===== config.mk =====
export PLATFORM = asap7
export DESIGN_NAME = motoro3_deadtime_guard
export DESIGN_NICKNAME = d
export VERILOG_FILES = /design/src/rtl/motoro3_deadtime_guard.sv
export SDC_FILE = /design/constraint.sdc
export NUM_CORES = 1
export LEC_CHECK = 0
export BUFFER_PORTS_ARGS = -buffer_cell BUFx2_ASAP7_75t_R
export CORE_MARGIN = 2.5
export CORE_UTILIZATION = 32
export CORNER = BC
export DETAILED_ROUTE_END_ITERATION = 8
export GPL_TIMING_DRIVEN = 0
export PLACE_DENSITY = 0.47
export SYNTH_ARGS = -nofsm -noshare
export SYNTH_HDL_FRONTEND = slang
export SYNTH_SLANG_ARGS = --single-unit

===== constraint.sdc =====
# times in ps, capacitances in fF
create_clock -name clk -period 260 [get_ports clk]
set_clock_uncertainty 20 [all_clocks]
set_input_delay 13 -clock clk [delete_from_list [all_inputs] [get_ports clk]]
set_output_delay 13 -clock clk [all_outputs]
set_load 2 [all_outputs]

===== src/rtl/motoro3_deadtime_guard.sv =====
// Gate-drive guard for a three-leg inverter: break-before-make dead time per leg,
// shoot-through blocking, force-stop and a sticky fault with capture and event count.

module motoro3_dtg_leg #(
    parameter int DT_CYCLES = 20,
    parameter int DT_W      = 8
) (
    input  logic clk,
    input  logic nRst,
    input  logic raw_h,
    input  logic raw_l,
    input  logic force_off,
    output logic hp,
    output logic lp,
    output logic dead_d
);
    typedef enum logic [1:0] {IDLE, HON, LON, DEAD} leg_state_e;

    localparam logic [DT_W-1:0] DT_LOAD = DT_W'(DT_CYCLES - 1);

    leg_state_e      state_q, state_d;
    logic [DT_W-1:0] cnt_q, cnt_d;
    logic            hp_q, hp_d, lp_q, lp_d;
    logic            want_h, want_l;

    always_ff @(posedge clk or negedge nRst) begin
        if (!nRst) begin
            state_q <= DEAD;
            cnt_q   <= DT_LOAD;
            hp_q    <= 1'b0;
            lp_q    <= 1'b0;
        end else begin
            state_q <= state_d;
            cnt_q   <= cnt_d;
            hp_q    <= hp_d;
            lp_q    <= lp_d;
        end
    end

    always_comb begin
        want_h  = raw_h & ~raw_l;
        want_l  = raw_l & ~raw_h;
        state_d = state_q;
        cnt_d   = cnt_q;
        if (force_off) begin
            state_d = DEAD;
            cnt_d   = DT_LOAD;
        end else begin
            case (state_q)
                IDLE: begin
                    if (want_h)      state_d = HON;
                    else if (want_l) state_d = LON;
                end
                HON: begin
                    if (!want_h) begin
                        state_d = DEAD;
                        cnt_d   = DT_LOAD;
                    end
                end
                LON: begin
                    if (!want_l) begin
                        state_d = DEAD;
                        cnt_d   = DT_LOAD;
                    end
                end
                DEAD: begin
                    // The dead interval always runs to completion before re-arming.
                    if (cnt_q == '0) begin
                        if (want_h)      state_d = HON;
                        else if (want_l) state_d = LON;
                        else             state_d = IDLE;
                    end else begin
                        cnt_d = cnt_q - 1'b1;
                    end
                end
                default: begin
                    state_d = DEAD;
                    cnt_d   = DT_LOAD;
                end
            endcase
        end
        // Gates decode from the next state so the pins come straight off flops.
        hp_d   = (state_d == HON);
        lp_d   = (state_d == LON);
        dead_d = (state_d == DEAD);
    end

    assign hp = hp_q;
    assign lp = lp_q;
endmodule

module motoro3_deadtime_guard #(
    parameter int DT_CYCLES = 20,
    parameter int DT_W      = 8,
    parameter int EVT_W     = 8
) (
    input  logic             clk,
    input  logic             nRst,
    input  logic             rawAHp,
    input  logic             rawALp,
    input  logic             rawBHp,
    input  logic             rawBLp,
    input  logic             rawCHp,
    input  logic             rawCLp,
    input  logic             dgStop,
    input  logic             dgFaultClr,
    output logic             aHp,
    output logic             aLp,
    output logic             bHp,
    output logic             bLp,
    output logic             cHp,
    output logic             cLp,
    output logic             dgFault,
    output logic [2:0]       dgFaultLeg,
    output logic [EVT_W-1:0] dgEvtCnt,
    output logic             dgBusy
);
    localparam int NUM_LEGS = 3;

    logic [NUM_LEGS-1:0] raw_h, raw_l, illegal, force_off, hp, lp, dead_d;
    logic                any_ill;
    logic                fault_q, fault_d, busy_q, busy_d;
    logic [NUM_LEGS-1:0] fault_leg_q, fault_leg_d;
    logic [EVT_W-1:0]    evt_q, evt_d;

    assign raw_h     = {rawCHp, rawBHp, rawAHp};
    assign raw_l     = {rawCLp, rawBLp, rawALp};
    assign illegal   = raw_h & raw_l;
    assign any_ill   = |illegal;
    assign force_off = {NUM_LEGS{dgStop | fault_q}} | illegal;

    for (genvar i = 0; i < NUM_LEGS; i++) begin : g_leg
        motoro3_dtg_leg #(
            .DT_CYCLES (DT_CYCLES),
            .DT_W      (DT_W)
        ) u_leg (
            .clk       (clk),
            .nRst      (nRst),
            .raw_h     (raw_h[i]),
            .raw_l     (raw_l[i]),
            .force_off (force_off[i]),
            .hp        (hp[i]),
            .lp        (lp[i]),
            .dead_d    (dead_d[i])
        );
    end

    always_ff @(posedge clk or negedge nRst) begin
        if (!nRst) begin
            fault_q     <= 1'b0;
            fault_leg_q <= '0;
            evt_q       <= '0;
            busy_q      <= 1'b1;
        end else begin
            fault_q     <= fault_d;
            fault_leg_q <= fault_leg_d;
            evt_q       <= evt_d;
            busy_q      <= busy_d;
        end
    end

    always_comb begin
        fault_d     = fault_q;
        fault_leg_d = fault_leg_q;
        // A new illegal request beats a coincident clear.
        if (any_ill) begin
            fault_d = 1'b1;
            if (!fault_q) fault_leg_d = fault_leg_q | illegal;
        end else if (dgFaultClr) begin
            fault_d     = 1'b0;
            fault_leg_d = '0;
        end
        evt_d = evt_q;
        if (any_ill && (evt_q != {EVT_W{1'b1}})) evt_d = evt_q + 1'b1;
        busy_d = |dead_d;
    end

    assign {cHp, bHp, aHp} = hp;
    assign {cLp, bLp, aLp} = lp;
    assign dgFault         = fault_q;
    assign dgFaultLeg      = fault_leg_q;
    assign dgEvtCnt        = evt_q;
    assign dgBusy          = busy_q;
endmodule

After elaboration in Yosys (flattened, before gate mapping)
Index checks and enable logic that the tools add are counted.
{ "word_totals": {"ff_bits": 49, "inputBits": 10, "output_inout_bits": 19} }
{ "op_classes": {"n_addsub": 4, "n_eq_ne": 29, "n_mux": 47, "n_bitwise": 16, "n_reduce_logical": 17} }
{ "ops": {"columns": ["cell", "count"], "rows": [
  ["8-bit 2-to-1 mux", 12],
  ["8-bit case mux with 3 select lines", 3],
  ["2-bit 2-to-1 mux", 24],
  ["3-bit != test (second input constant)", 9],
  ["2-bit equality test (second input constant)", 12],
  ["8-bit logical NOT", 3],
  ["2-bit case mux with 4 select lines", 3],
  ["8-bit by 1-bit subtractor with 8-bit output (second input constant)", 3],
  ["2-bit by 1-bit equality test with 1-bit output (second input constant)", 6],
  ["4-bit AND reduction", 3],
  ["4-bit nonzero test", 3],
  ["3-bit 2-to-1 mux", 3],
  ["8-bit by 1-bit adder with 8-bit output (second input constant)", 1],
  ["8-bit != test (second input constant)", 1],
  ["1-bit bitwise AND", 6],
  ["2-bit logical NOT", 3],
  ["1-bit NOT", 6],
  ["3-bit OR", 2],
  ["3-bit OR reduction", 2],
  ["3-bit bitwise AND", 1],
  ["1-bit 2-to-1 mux", 2],
  ["2-bit != test (second input constant)", 1],
  ["2-bit AND reduction", 1],
  ["2-bit nonzero test", 1],
  ["other kinds (2)", 2]
]} }

Logic depth before layout (Yosys ltp)
Gate-level depths: netlist of the first run.
{ "logic_depth": {"word_depth": 9, "ltp_mapped": 6} }

By module
A second synthesis of the first run with hierarchy kept.
{ "hier_totals": {"cells_unflattened": 292, "hier_area_um2": 40.124} }
{ "by_module_without_submodules": {"columns": ["module", "n_inst", "cells_per_inst", "area_each_um2"], "rows": [
  ["motoro3_dtg_leg", 3, 74, 9.958],
  ["motoro3_deadtime_guard", 1, 70, 10.250]
]} }

Least setup slack after synthesis of the first run
OpenSTA, ideal clock, no wires.
{ "synth_path": {"path_kind": "register to register", "from": "register g_leg[2].u_leg.state_q[0]", "to": "register g_leg[2].u_leg.cnt_q[5]", "arrival_time_ps": 153.0, "t_required_ps": 225.2, "slack_ps": 72.2, "path_stages_with_launch": 6, "path_cell_list": "DFFASRHQNx1 NOR2x1 AND4x1 BUFx3 AND3x1 AO22x1"} }
{ "synth_via": {"elab_chain_len": 3, "elab_cells_between_ends": 10} }
{ "synth_rtl": {"columns": ["item", "line", "rtl"], "rows": [
  ["start: declaration", "21", "leg_state_e state_q, state_d;"],
  ["start signal: assignment", "33", "state_q <= state_d;"],
  ["2-bit equality test or 2-bit by 1-bit equality test with 1-bit output (tied branches)", "49", "case (state_q)"],
  ["3-bit != test (no line) (tied with other cells)", null, null],
  ["4-bit AND reduction (no line) or 8-bit 2-to-1 mux (tied branches)", null, null],
  ["end signal: assignment", "34", "cnt_q <= cnt_d;"],
  ["end: declaration", "22", "logic [DT_W-1:0] cnt_q, cnt_d;"]
]} }
Several ways; a longest one is shown, not always the timed one.
A chain may end at the register's enable or synchronous reset.

Worst setup path in the final report of the first run
Same ends and word-level chain as after synthesis.

==> key figures, run 1 <==
Min path
  • Worst min-delay path category: input port to async pin

Detailed routing
  • DRT Wirelength: 896 um
  • Amount of wire on M3 after detailed routing: 428 um
  • Routed Antenna Nets: 0
  • Routed length on M2: 383 um
  • DR top layer: M5
  • Post-route DRC: 0
  • Vias per cell: 6.42
  • Count of routing violations after the opening detailed-route iteration: 45
  • Initial DRT Pass Iterations: 2
  • Drt wl/cell: 1.82 um
  • Sum of M4 wire segment lengths after detailed routing: 63 um
  • Overall via count from detail_route: 3153

Worst setup path
  • Largest fanout on the critical path: 10
  • Reg-to-reg critical path startpoint: g_leg[2].u_leg.state_q[0]
  • Data required time at the worst endpoint: 274 ps
  • Type of the worst setup path: register to register
  • Source of the critical timing path: g_leg[2].u_leg.state_q[0]
  • Worst Setup End Kind: register
  • Critical path startpoint category: register
  • Data arrival time at the worst-slack endpoint: 218 ps

Die
  • Chip Width: 16.4 um
  • Placeable Area: 126 um2
  • Die Outline Area: 268 um2
  • Count of boundary I/O pins: 29
  • Die Ht: 16.4 um
  • Count of standard-cell rows: 41
  • Initial cell density of the core: 0.330

Yosys
  • Post-synthesis instance area: 41.5 um2
  • Post-synthesis async set-or-reset flop share: 1.00
  • Count of warnings emitted by yosys: 1
  • Synth unique cells: 36
  • Sequential area share after synthesis: 0.448
  • Number of flip-flops and latches in the synthesized netlist: 49
  • Syn_area_per_cell: 0.142 um2
  • Cell count after synthesis: 292
  • Commonest register cell after synthesis: DFFASRHQNx1

Clocking
  • CTS H-tree depth: 2
  • Clock transition time at the flip-flop clock pins of the worst setup and hold paths: 21 ps
  • CTS Root Cell: BUFx4
  • Total of cells resized after clock tree synthesis: 0
  • CTS tree: done
  • Max Root-Sink Buffers: 2
  • Number of sinks handled by clock tree synthesis: 49
  • Insertion delay to the later sink of the worst-skew pair: 45 ps
  • TritonCTS buffer count: 5

Timing
  • FMAX: 4.91 GHz
  • Setup TNS: 0 ps
  • Measured slew at the worst slew-check pin: 159 ps
  • Shortest clock period the worst path allows after layout: 204 ps
  • Total count of hold-check failures in the final report: 0
  • Setup violations, final: 0
  • RSZ-0062 raised after global routing: false
  • Final slew viol count: 0
  • Post-route clock period utilization: 0.784
  • Worst rel slew slack: 0.503

GRT
  • Global-route wire length before repair: 1440 um
  • Vias in the first global route: 2813
  • Remaining Overflow, GRT: 0
  • Pin count of the biggest net entering global routing: 40
  • Combined global-route utilization of all metal layers: 0.0415

Placement
  • Number of buffers inserted by port buffering: 23
  • Final Wtd Congestion: 0.512
  • Placement-stage cell area: 47.6 um2
  • Hpwl dp: 630 um

Layout
  • Share of cells above drive strength 1: 0.330
  • Finished Cell Area: 51.3 um2
  • Diode insertion count for antenna repair: 0
  • Area Growth Syn to Fin: 23.7%
  • Final standard cell utilization of the core: 0.409
  • Number of nets in the final layout: 418

Outcome
  • Result of the run: complete, no violations

Power and ir drop
  • Lkg Pwr: 0.0272 uW
  • Total power: 644 uW
  • Power per cell area: 12600 mW/mm2
  • IR drop worst, VDD: 0.00319 V

Job
  • Max-cap violations: 0
[final timing paths]
| check | endpoint | slack [ps] | cells past startpoint |
|---|---|---|---|
| max in group asynchronous | g_leg[2].u_leg.cnt_q[7] | 158 | 4 |
| worst min-delay path | g_leg[0].u_leg.hp | 1 | 3 |
| worst max-delay path | g_leg[2].u_leg.cnt_q[5] | 56 | 5 |
| min in group clk | g_leg[1].u_leg.hp | 2 | 4 |
| worst max register to register | g_leg[2].u_leg.cnt_q[5] | 56 | 5 |
| worst min register to register | g_leg[2].u_leg.cnt_q[7] | 19 | 1 |
[cells by family after synthesis]
group                  after synthesis  share of synthesized area
AND/OR/NAND/NOR                    112                      0.254
AO/OA/AOI/OAI                       77                      0.212
flip-flops                          49                      0.448
buffers and inverters               49                     0.0689
other                                1                    0.00105
XOR/XNOR                             4                     0.0155
[repair_timing]
item,4_1_cts,5_1_grt
setup buffers,0,0
hold buffers,37,1
endpoints found under the hold margin,57,1
setup endpoints to repair,0,0
[cells in the final DEF (no fill, tap or decap), types with 5 or more instances in the layout]
cell type	instances
DFFASRHQNx1	49
AO22x1	11
BUFx2	64
AND3x1	15
AND4x1	17
OR3x1	7
INVx1	37
NAND2x1	23
BUFx4	5
NOR2x1	20
TIEHIx1	49
OA211x2	9
AND2x2	12
OA21x2	15
OAI21x1	9
AO21x1	17
[worst max-delay path, cell delays in order, from the launching register on]
cell         delay [ps]
DFFASRHQNx1          61
NOR2x1               19
AND4x1               28
BUFx3                21
AND3x1               26
AO22x1               18
[per-stage QoR]
stage / hold WS, ps / instances / setup WS, ps
floorplan: -32.8 / 340 / 72.2
detailed placement: 2.50 / 445 / 57.3
finish: 1.27 / 491 / 56.1
global route: 1.04 / 491 / 50.7
global placement: 2.23 / 445 / 57.6
CTS: 0.561 / 490 / 56.5
[power breakdown]
part           switching, uW  total, uW  internal, uW  leakage [uW]
clock network           97.5        174          76.5      0.000707
registers               29.9        277           247       0.00558
logic                   94.8        193          98.6        0.0209
total                    222        644           422        0.0272
[area by class of cell]
cell class                      count  area, um2
Buffer                             11       1.18
Clock buffer                        6      0.744
Clock inverter                      2      0.146
Fill cell                         687       74.2
Inverter                           38       1.68
Multi-Input combinational cell    193       20.0
Sequential cell                    49       18.6
Tap cell                           82       2.39
Tie cell                           49       2.14
Timing Repair Buffer               61       4.45
[sequential cells by signal, indices dropped and copies added (netlist names)]
register,cells
dgFaultLeg,3
dgBusy,1
g_leg.u_leg.cnt_q,24
g_leg.u_leg.lp,3
dgEvtCnt,8
dgFault,1
g_leg.u_leg.hp,3
g_leg.u_leg.state_q,6
[layer usage]
layer / vias up / track usage
M1: 1208 / -
M2: 1817 / 0.0947
M3: 106 / 0.0777
M4: 22 / 0.0202
M5: 0 / 0.0108
M6: 0 / 0
M7: - / 0
[cells in the mapped netlist, drive strengths merged (5+ instances only)]
library cell  count  share of area
DFFASRHQN        49           0.45
INV              38          0.040
NAND2            23          0.049
NOR2             20          0.042
AND4             17          0.042
AO21             17          0.036
AND3             15          0.032
OA21             15          0.037
AND2             14          0.032
AO22             12          0.038
BUF              11          0.028
OA211             9          0.025
OAI21             9          0.025
OR3               9          0.020
OR4               5          0.013
(Power assumes the default switching activity.)
==> run 2: changes to the inputs <==
clock period = 189 ps   (was 260 ps; I/O delays follow)
==> run 2 against run 1 <==
Compared with the run above: combinational power increased by 58%; largest power group unchanged; critical path type unchanged; register-to-register slack got worse by 55 ps; non-clock buffer count increased by 20.
==> key figures, run 2 (synthesis results as in run 1) <==
Worst setup path
  • Worst Setup End Kind: register
  • Source of the critical timing path: dgFault
  • Reg-to-reg critical path startpoint: dgFault
  • R2R setup slack: 1 ps (-55 ps)
  • Gate family responsible for the most delay along the worst path: simple AND/OR/NAND/NOR gates
  • Number of cell instances on the worst register-to-register path: 4 (-1)
  • Biggest cell delay along the critical path: 53 ps (-8 ps)
  • Worst path cell trace: BUFx6f -> AND4x2 -> AND3x2 -> AO22x1
  • Critical path startpoint category: register
  • Crit-path slowest cell: DFFASRHQNx1
  • Type of the worst setup path: register to register
  • Data arrival time at the worst-slack endpoint: 199 ps (-19 ps)
  • Data required time at the worst endpoint: 201 ps (-74 ps)
  • Largest fanout on the critical path: 10 (unchanged)
  • Worst path bufs/invs: 1 (unchanged)
  • FF-to-FF End: g_leg[0].u_leg.cnt_q[5]

Outcome
  • Result of the run: complete, no violations

Layout
  • Flip-flop count of the largest register, all copies and words added: 24 (unchanged)
  • Share of cells above drive strength 1: 0.373 (+0.0429)
  • Register ranked first by flip-flop count: g_leg.u_leg.cnt_q
  • Area taken by flip-flops and latches: 18.6 um2 (unchanged)
  • Diode insertion count for antenna repair: 0 (unchanged)
  • Number of nets in the final layout: 438 (+4.8%)
  • Area Growth Syn to Fin: 28.4%
  • Area of the multi-input gates: 20.1 um2 (+0.58%)
  • Commonest cells after routing, fill and taps aside: BUFx2, DFFASRHQNx1, TIEHIx1, INVx1, BUFx3
  • Most common cell after layout, fill and taps aside: BUFx2
  • Number of filler cells placed in the layout: 699 (+1.7%)

Detailed routing
  • Amount of wire on M3 after detailed routing: 448 um (+4.7%)
  • Vias per cell: 6.35 (-1.0%)
  • Drt wl/cell: 1.85 um (+1.1%)
  • Post-route DRC: 0 (unchanged)
  • Initial DRT Pass Iterations: 4 (+2)
  • Sum of M4 wire segment lengths after detailed routing: 72 um (+14%)
  • Count of routing violations after the opening detailed-route iteration: 60 (+33%)
  • Routed length on M2: 402 um (+5.0%)
  • Routed Antenna Nets: 0 (unchanged)
  • DRT Wirelength: 943 um (+5.2%)
  • Overall via count from detail_route: 3247 (+3.0%)

GRT
  • Remaining Overflow, GRT: 0 (unchanged)
  • Global-route wire length before repair: 1490 um (+3.8%)
  • Vias in the first global route: 2884 (+2.5%)
  • Pin count of the biggest net entering global routing: 34 (-15%)
  • Combined global-route utilization of all metal layers: 0.0432 (+0.00170)

Min path
  • Cells on Worst Hold Path: 5
  • Launch instance of the worst min-delay path: dgStop
  • Worst min-delay path category: input port to register
  • Min-Delay Endpoint: g_leg[1].u_leg.cnt_q[7]

Timing
  • Post-route clock period utilization: 0.993 (+0.209)
  • Worst rel slew slack: 0.631 (+0.128)
  • Measured slew at the worst slew-check pin: 118 ps (-41.0 ps)
  • Shortest clock period the worst path allows after layout: 188 ps (-16.1 ps)
  • FMAX: 5.33 GHz (+8.6%)
  • Setup violations, final: 0 (unchanged)
  • WHS: 2.38 ps (+1.11 ps)
  • RSZ-0062 raised after global routing: false
  • Total count of hold-check failures in the final report: 0 (unchanged)
  • Final slew viol count: 0 (unchanged)

Clocking
  • Clock transition time at the flip-flop clock pins of the worst setup and hold paths: 21 ps (about the same)
  • Number of sinks handled by clock tree synthesis: 49 (unchanged)
  • CTS tree: done
  • Insertion delay to the later sink of the worst-skew pair: 45 ps (about the same)
  • TritonCTS buffer count: 5 (unchanged)
  • CTS H-tree depth: 2 (unchanged)
  • CTS Root Cell: BUFx4
  • Max Root-Sink Buffers: 2 (unchanged)

Power and ir drop
  • Total power: 919 uW (+43%)
  • Power per cell area: 17300 mW/mm2 (+37%)
  • IR drop worst, VDD: 0.00448 V (+40%)
  • Lkg Pwr: 0.0293 uW (+7.6%)

Die
  • Die Ht: 16.4 um (unchanged)
  • Die Outline Area: 268 um2 (unchanged)
  • Count of boundary I/O pins: 29 (unchanged)
  • Count of standard-cell rows: 41 (unchanged)
  • Chip Width: 16.4 um (unchanged)
  • Initial cell density of the core: 0.330 (unchanged)
  • Placeable Area: 126 um2 (unchanged)

Job
  • Max-cap violations: 0 (unchanged)

Placement
  • Number of buffers inserted by port buffering: 23 (unchanged)
  • Hpwl dp: 630 um (unchanged)
  • Final Wtd Congestion: 0.512 (unchanged)
-- run 2: cell count changes in the layout (fill, tap and decap cells not counted) --
cell    delta
AND3x1     -2
BUFx3     +22
AND4x2     +2
BUFx2      -3
NOR2x1     -1
AND4x1     -2
BUFx6f     +1
AND3x2     +2
NOR2x2     +1
-- run 2: through the flow --
stage | setup slack (ps) | utilization | instances | setup TNS (ps) | instance area, um2
2_1_floorplan | 1.16 | - | 340 | 0 | 43.6
3_3_place_gp | -13.4 | 0.380 | 445 | -40.2 | 47.6
3_5_place_dp | -13.7 | 0.380 | 445 | -41.8 | 47.6
4_1_cts | 0.366 | 0.416 | 500 | 0 | 52.2
5_1_grt | 0.225 | 0.424 | 511 | 0 | 53.3
6_report | 1.28 | 0.424 | 511 | 0 | 53.3
-- run 2: worst reg2reg max path, stage delays in order, from the launching register on --
cell and delay, ps:
DFFASRHQNx1 53, BUFx6f 20, AND4x2 36, AND3x2 27, AO22x1 18
-- run 2: layout make-up --
cell class	count	area share
multi-input cells	193	0.378
flip-flops and latches	49	0.349
repair buffers	81	0.116
well taps	82	0.0449
tie cells	49	0.0402
inverters	38	0.0315
plain buffers	11	0.0241
clock buffers	6	0.0140
clock inverters	2	0.00274
-- run 2: layer usage --
layer  part of all wire  GRT usage
M4                0.076     0.0208
M6                    0          0
M7                    0          0
M2                 0.43      0.100
M3                 0.48     0.0798
M5                0.021     0.0108
-- run 2: worst max path at each step --
| stage | to | slack [ps] | cells after the start |
|---|---|---|---|
| after detailed placement | g_leg[2].u_leg.cnt_q[5] | -14 | 5 |
| after CTS | g_leg[2].u_leg.cnt_q[5] | 0.4 | 4 |
| final | g_leg[0].u_leg.cnt_q[5] | 1 | 4 |
| after floorplan | g_leg[2].u_leg.cnt_q[5] | 1 | 5 |
| after global placement | g_leg[2].u_leg.cnt_q[5] | -13 | 5 |
| after global routing | g_leg[2].u_leg.cnt_q[5] | 0.2 | 5 |
-- run 2: power by group --
part | total (uW) | switching (uW) | internal [uW]
Clock | 241 | 136 | 105
Combinational | 304 | 144 | 159
Sequential | 374 | 34.3 | 340
Total | 919 | 315 | 605
-- run 2: timing repair --
| action | 4_1_cts | 5_1_grt |
|---|---|---|
| endpoints found under the setup margin | 17 | 10 |
| hold endpoints to repair | 65 | 0 |
| gates resized for setup | 4 | 5 |
| setup buffers | 9 | 11 |
| hold buffers | 38 | 0 |
| pin swaps | 2 | 5 |
==> run 3: changes to the inputs <==
--- a/config.mk
+++ b/config.mk
@@ -7,5 +7,4 @@
 export LEC_CHECK = 0
 export BUFFER_PORTS_ARGS = -buffer_cell BUFx2_ASAP7_75t_R
-export CORE_MARGIN = 2.5
 export CORE_UTILIZATION = 32
 export CORNER = BC
==> constraint.sdc (replaced) <==
# times in ps, capacitances in fF
create_clock -name clk -period 189 [get_ports clk]
set_clock_uncertainty 20 [all_clocks]
set_input_delay 18.9 -clock clk [delete_from_list [all_inputs] [get_ports clk]]
set_output_delay 18.9 -clock clk [all_outputs]
set_load 2 [all_outputs]
==> run 3 against run 2 <==
Compared with the run above: sequential share of layout area rose by 0.74 points; flip-flop and latch count unchanged; critical path depth grew 1; cell area shrank 2.1%; combinational power shrank 4%; fmax up 0.74%; highest routed layer unchanged; die area decreased by 33%; non-clock buffer count down 14; first-iteration DRC count increased by 48%; register-to-register slack barely moved.
==> key figures, run 3 (synthesis results as in run 1) <==
Outcome
  • Result of the run: complete, no violations

Layout
  • Finished Cell Area: 52.2 um2 (-2.1%)
  • Area of the multi-input gates: 20.2 um2 (+0.36%)
  • Area Growth Syn to Fin: 25.8%
  • Number of nets in the final layout: 424 (-3.2%)
  • Register ranked first by flip-flop count: g_leg.u_leg.cnt_q
  • Final standard cell utilization of the core: 0.416 (-0.00883)
  • Commonest cells after routing, fill and taps aside: BUFx2, DFFASRHQNx1, TIEHIx1, INVx1, NAND2x1
  • Share of cells above drive strength 1: 0.357 (-0.0163)
  • Post-Layout Cell Count: 497 (-2.7%)
  • Number of filler cells placed in the layout: 713 (+2.0%)
  • Most common cell after layout, fill and taps aside: BUFx2
  • Diode insertion count for antenna repair: 0 (unchanged)
  • Area taken by flip-flops and latches: 18.6 um2 (unchanged)
  • Flip-flop count of the largest register, all copies and words added: 24 (unchanged)

Power and ir drop
  • Lkg Pwr: 0.0284 uW (-3.1%)
  • Switching power as a share of total power: 0.348 (+0.00615)
  • Power per cell area: 16900 mW/mm2 (-2.1%)
  • IR drop worst, VDD: 0.00445 V (-0.61%)
  • Design internal power: 574 uW (-5.1%)
  • Combinational share of power: 0.331 (about the same)
  • Clock network fraction of design power: 0.241 (-0.021)
  • Net switching power: 307 uW (-2.4%)
  • Part of the power in registers: 0.428 (+0.021)

Worst setup path
  • Reg-to-reg critical path startpoint: dgFault
  • FF-to-FF End: g_leg[0].u_leg.cnt_q[5]
  • Worst path bufs/invs: 2 (+1)
  • Worst setup path end: g_leg[0].u_leg.cnt_q[5]
  • Most numerous cell on the critical path: BUFx6f
  • Number of cell instances on the worst register-to-register path: 5 (+1)
  • R2R setup slack: 3 ps (about the same)
  • Crit-path slowest cell: DFFASRHQNx1
  • Critical path startpoint category: register
  • Worst Setup End Kind: register
  • Type of the worst setup path: register to register
  • Worst path cell trace: BUFx6f -> AND4x2 -> BUFx6f -> AO21x1 -> AO22x2
  • Source of the critical timing path: dgFault
  • Data arrival time at the worst-slack endpoint: 198 ps (-2 ps)
  • Biggest cell delay along the critical path: 53 ps (about the same)
  • Largest fanout on the critical path: 10 (unchanged)
  • Gate family responsible for the most delay along the worst path: flip-flops
  • Data required time at the worst endpoint: 200 ps (about the same)
  • Path length in cells of the critical path: 5 (+1)

Timing
  • Total count of hold-check failures in the final report: 0 (unchanged)
  • Final setup slack of the worst path: 2.65 ps (+1.37 ps)
  • Shortest clock period the worst path allows after layout: 186 ps (-1.37 ps)
  • RSZ-0062 raised after global routing: true
  • Final slew viol count: 0 (unchanged)
  • Setup violations, final: 0 (unchanged)
  • FMAX: 5.37 GHz (+0.74%)
  • Measured slew at the worst slew-check pin: 187 ps (+68.8 ps)
  • Post-route clock period utilization: 0.986 (-0.00727)
  • Worst rel slew slack: 0.416 (-0.215)
  • WHS: 4.13 ps (+1.75 ps)

Placement
  • Hpwl dp: 595 um (-5.5%)
  • Placement-stage cell area: 47.6 um2 (unchanged)
  • Number of cells in the design after placement: 445 (unchanged)
  • Worst slack at placement: -14.2 ps (-0.536 ps)
  • Final Wtd Congestion: 0.513 (+0.21%)
  • Number of buffers inserted by port buffering: 23 (unchanged)

Detailed routing
  • Vias per cell: 6.34 (-0.25%)
  • Initial DRT Pass Iterations: 3 (-1)
  • Post-route DRC: 0 (unchanged)
  • DRT Wirelength: 875 um (-7.2%)
  • Drt wl/cell: 1.76 um (-4.6%)
  • Overall via count from detail_route: 3150 (-3.0%)
  • Count of routing violations after the opening detailed-route iteration: 89 (+48%)
  • Routed Antenna Nets: 0 (unchanged)

Min path
  • Worst min-delay path category: input port to register

Die
  • Placeable Area: 126 um2 (unchanged)
  • Die Outline Area: 179 um2 (-33%)
  • Initial cell density of the core: 0.330 (unchanged)
  • Count of boundary I/O pins: 29 (unchanged)
  • Chip Width: 13.4 um (-18%)
  • Die Ht: 13.4 um (-18%)
  • Count of standard-cell rows: 41 (unchanged)

Clocking
  • TritonCTS buffer count: 5 (unchanged)
  • Number of sinks handled by clock tree synthesis: 49 (unchanged)
  • Clock transition time at the flip-flop clock pins of the worst setup and hold paths: 21 ps (about the same)
  • CTS Root Cell: BUFx4
  • Insertion delay to the later sink of the worst-skew pair: 44 ps (about the same)
  • CTS tree: done
  • CTS H-tree depth: 2 (unchanged)
  • Max Root-Sink Buffers: 2 (unchanged)

GRT
  • Global-route wire length before repair: 1440 um (-3.4%)
  • Vias in the first global route: 2979 (+3.3%)
  • Combined global-route utilization of all metal layers: 0.0628 (+0.0196)
  • Pin count of the biggest net entering global routing: 50 (+47%)
  • Remaining Overflow, GRT: 0 (unchanged)

Job
  • Max-cap violations: 0 (unchanged)
[run 3: cell types whose count changed in the layout (fill, tap and decap cells not counted), sizes merged]
| cell | previous run | this run |
|---|---|---|
| INV | 40 | 39 |
| BUF | 98 | 85 |
[run 3: area by class of cell]
cell class / count / share of cell area
inverters: 38 / 0.0321
repair buffers: 67 / 0.0989
well taps: 82 / 0.0458
plain buffers: 11 / 0.0246
clock inverters: 1 / 0.00168
flip-flops and latches: 49 / 0.356
clock buffers: 7 / 0.0126
multi-input cells: 193 / 0.387
tie cells: 49 / 0.0411
[run 3: power groups by stage]
| stage | clock network, uW | logic (uW) | registers [uW] |
|---|---|---|---|
| floorplan | 0 | 187 | 385 |
| global placement | 0 | 249 | 390 |
| detailed placement | 0 | 251 | 390 |
| CTS | 219 | 290 | 378 |
| global route | 230 | 306 | 380 |
| finish | 212 | 292 | 377 |
[run 3: timing repair]
action,4_1_cts,5_1_grt
hold buffers,27,1
cloned,0,1
resized for setup,5,6
setup endpoints to repair,16,6
hold endpoints to repair,54,1
pin swaps,3,5
setup buffers,11,4
[run 3: worst min-delay path by stage]
stage,end,start,cells past startpoint
3_5_place_dp,dgFault,dgFaultClr,2
4_1_cts,dgEvtCnt[0],nRst,2
6_report,g_leg[1].u_leg.cnt_q[7],dgStop,5
3_3_place_gp,dgFault,dgFaultClr,2
2_1_floorplan,dgBusy,nRst,0
5_1_grt,g_leg[0].u_leg.state_q[0],rawALp,5
[run 3: worst min-delay path, delay by kind of cell]
| kind | cells | cell delay [ps] |
|---|---|---|
| buffers and inverters | 2 | 26 |
| AOI/OAI and AO/OA | 1 | 15 |
| and+or+nand+nor | 2 | 22 |
[run 3: through the flow]
step | total power (uW) | setup TNS, ps
after CTS | 887 | 0
after global placement | 640 | -37.7
after detailed placement | 641 | -43.7
after floorplan | 572 | 0
final | 881 | 0
after global routing | 917 | -0.237
[run 3: metal layers]
metal,up-vias,share of wire,routed length (um),GRT usage
M1,1220,-,-,-
M2,1808,0.44,383,0.148
M3,99,0.48,420,0.120
M4,23,0.051,45,0.0174
M5,0,0.029,25,0.0228
M6,0,0,0,0
M7,-,0,0,0
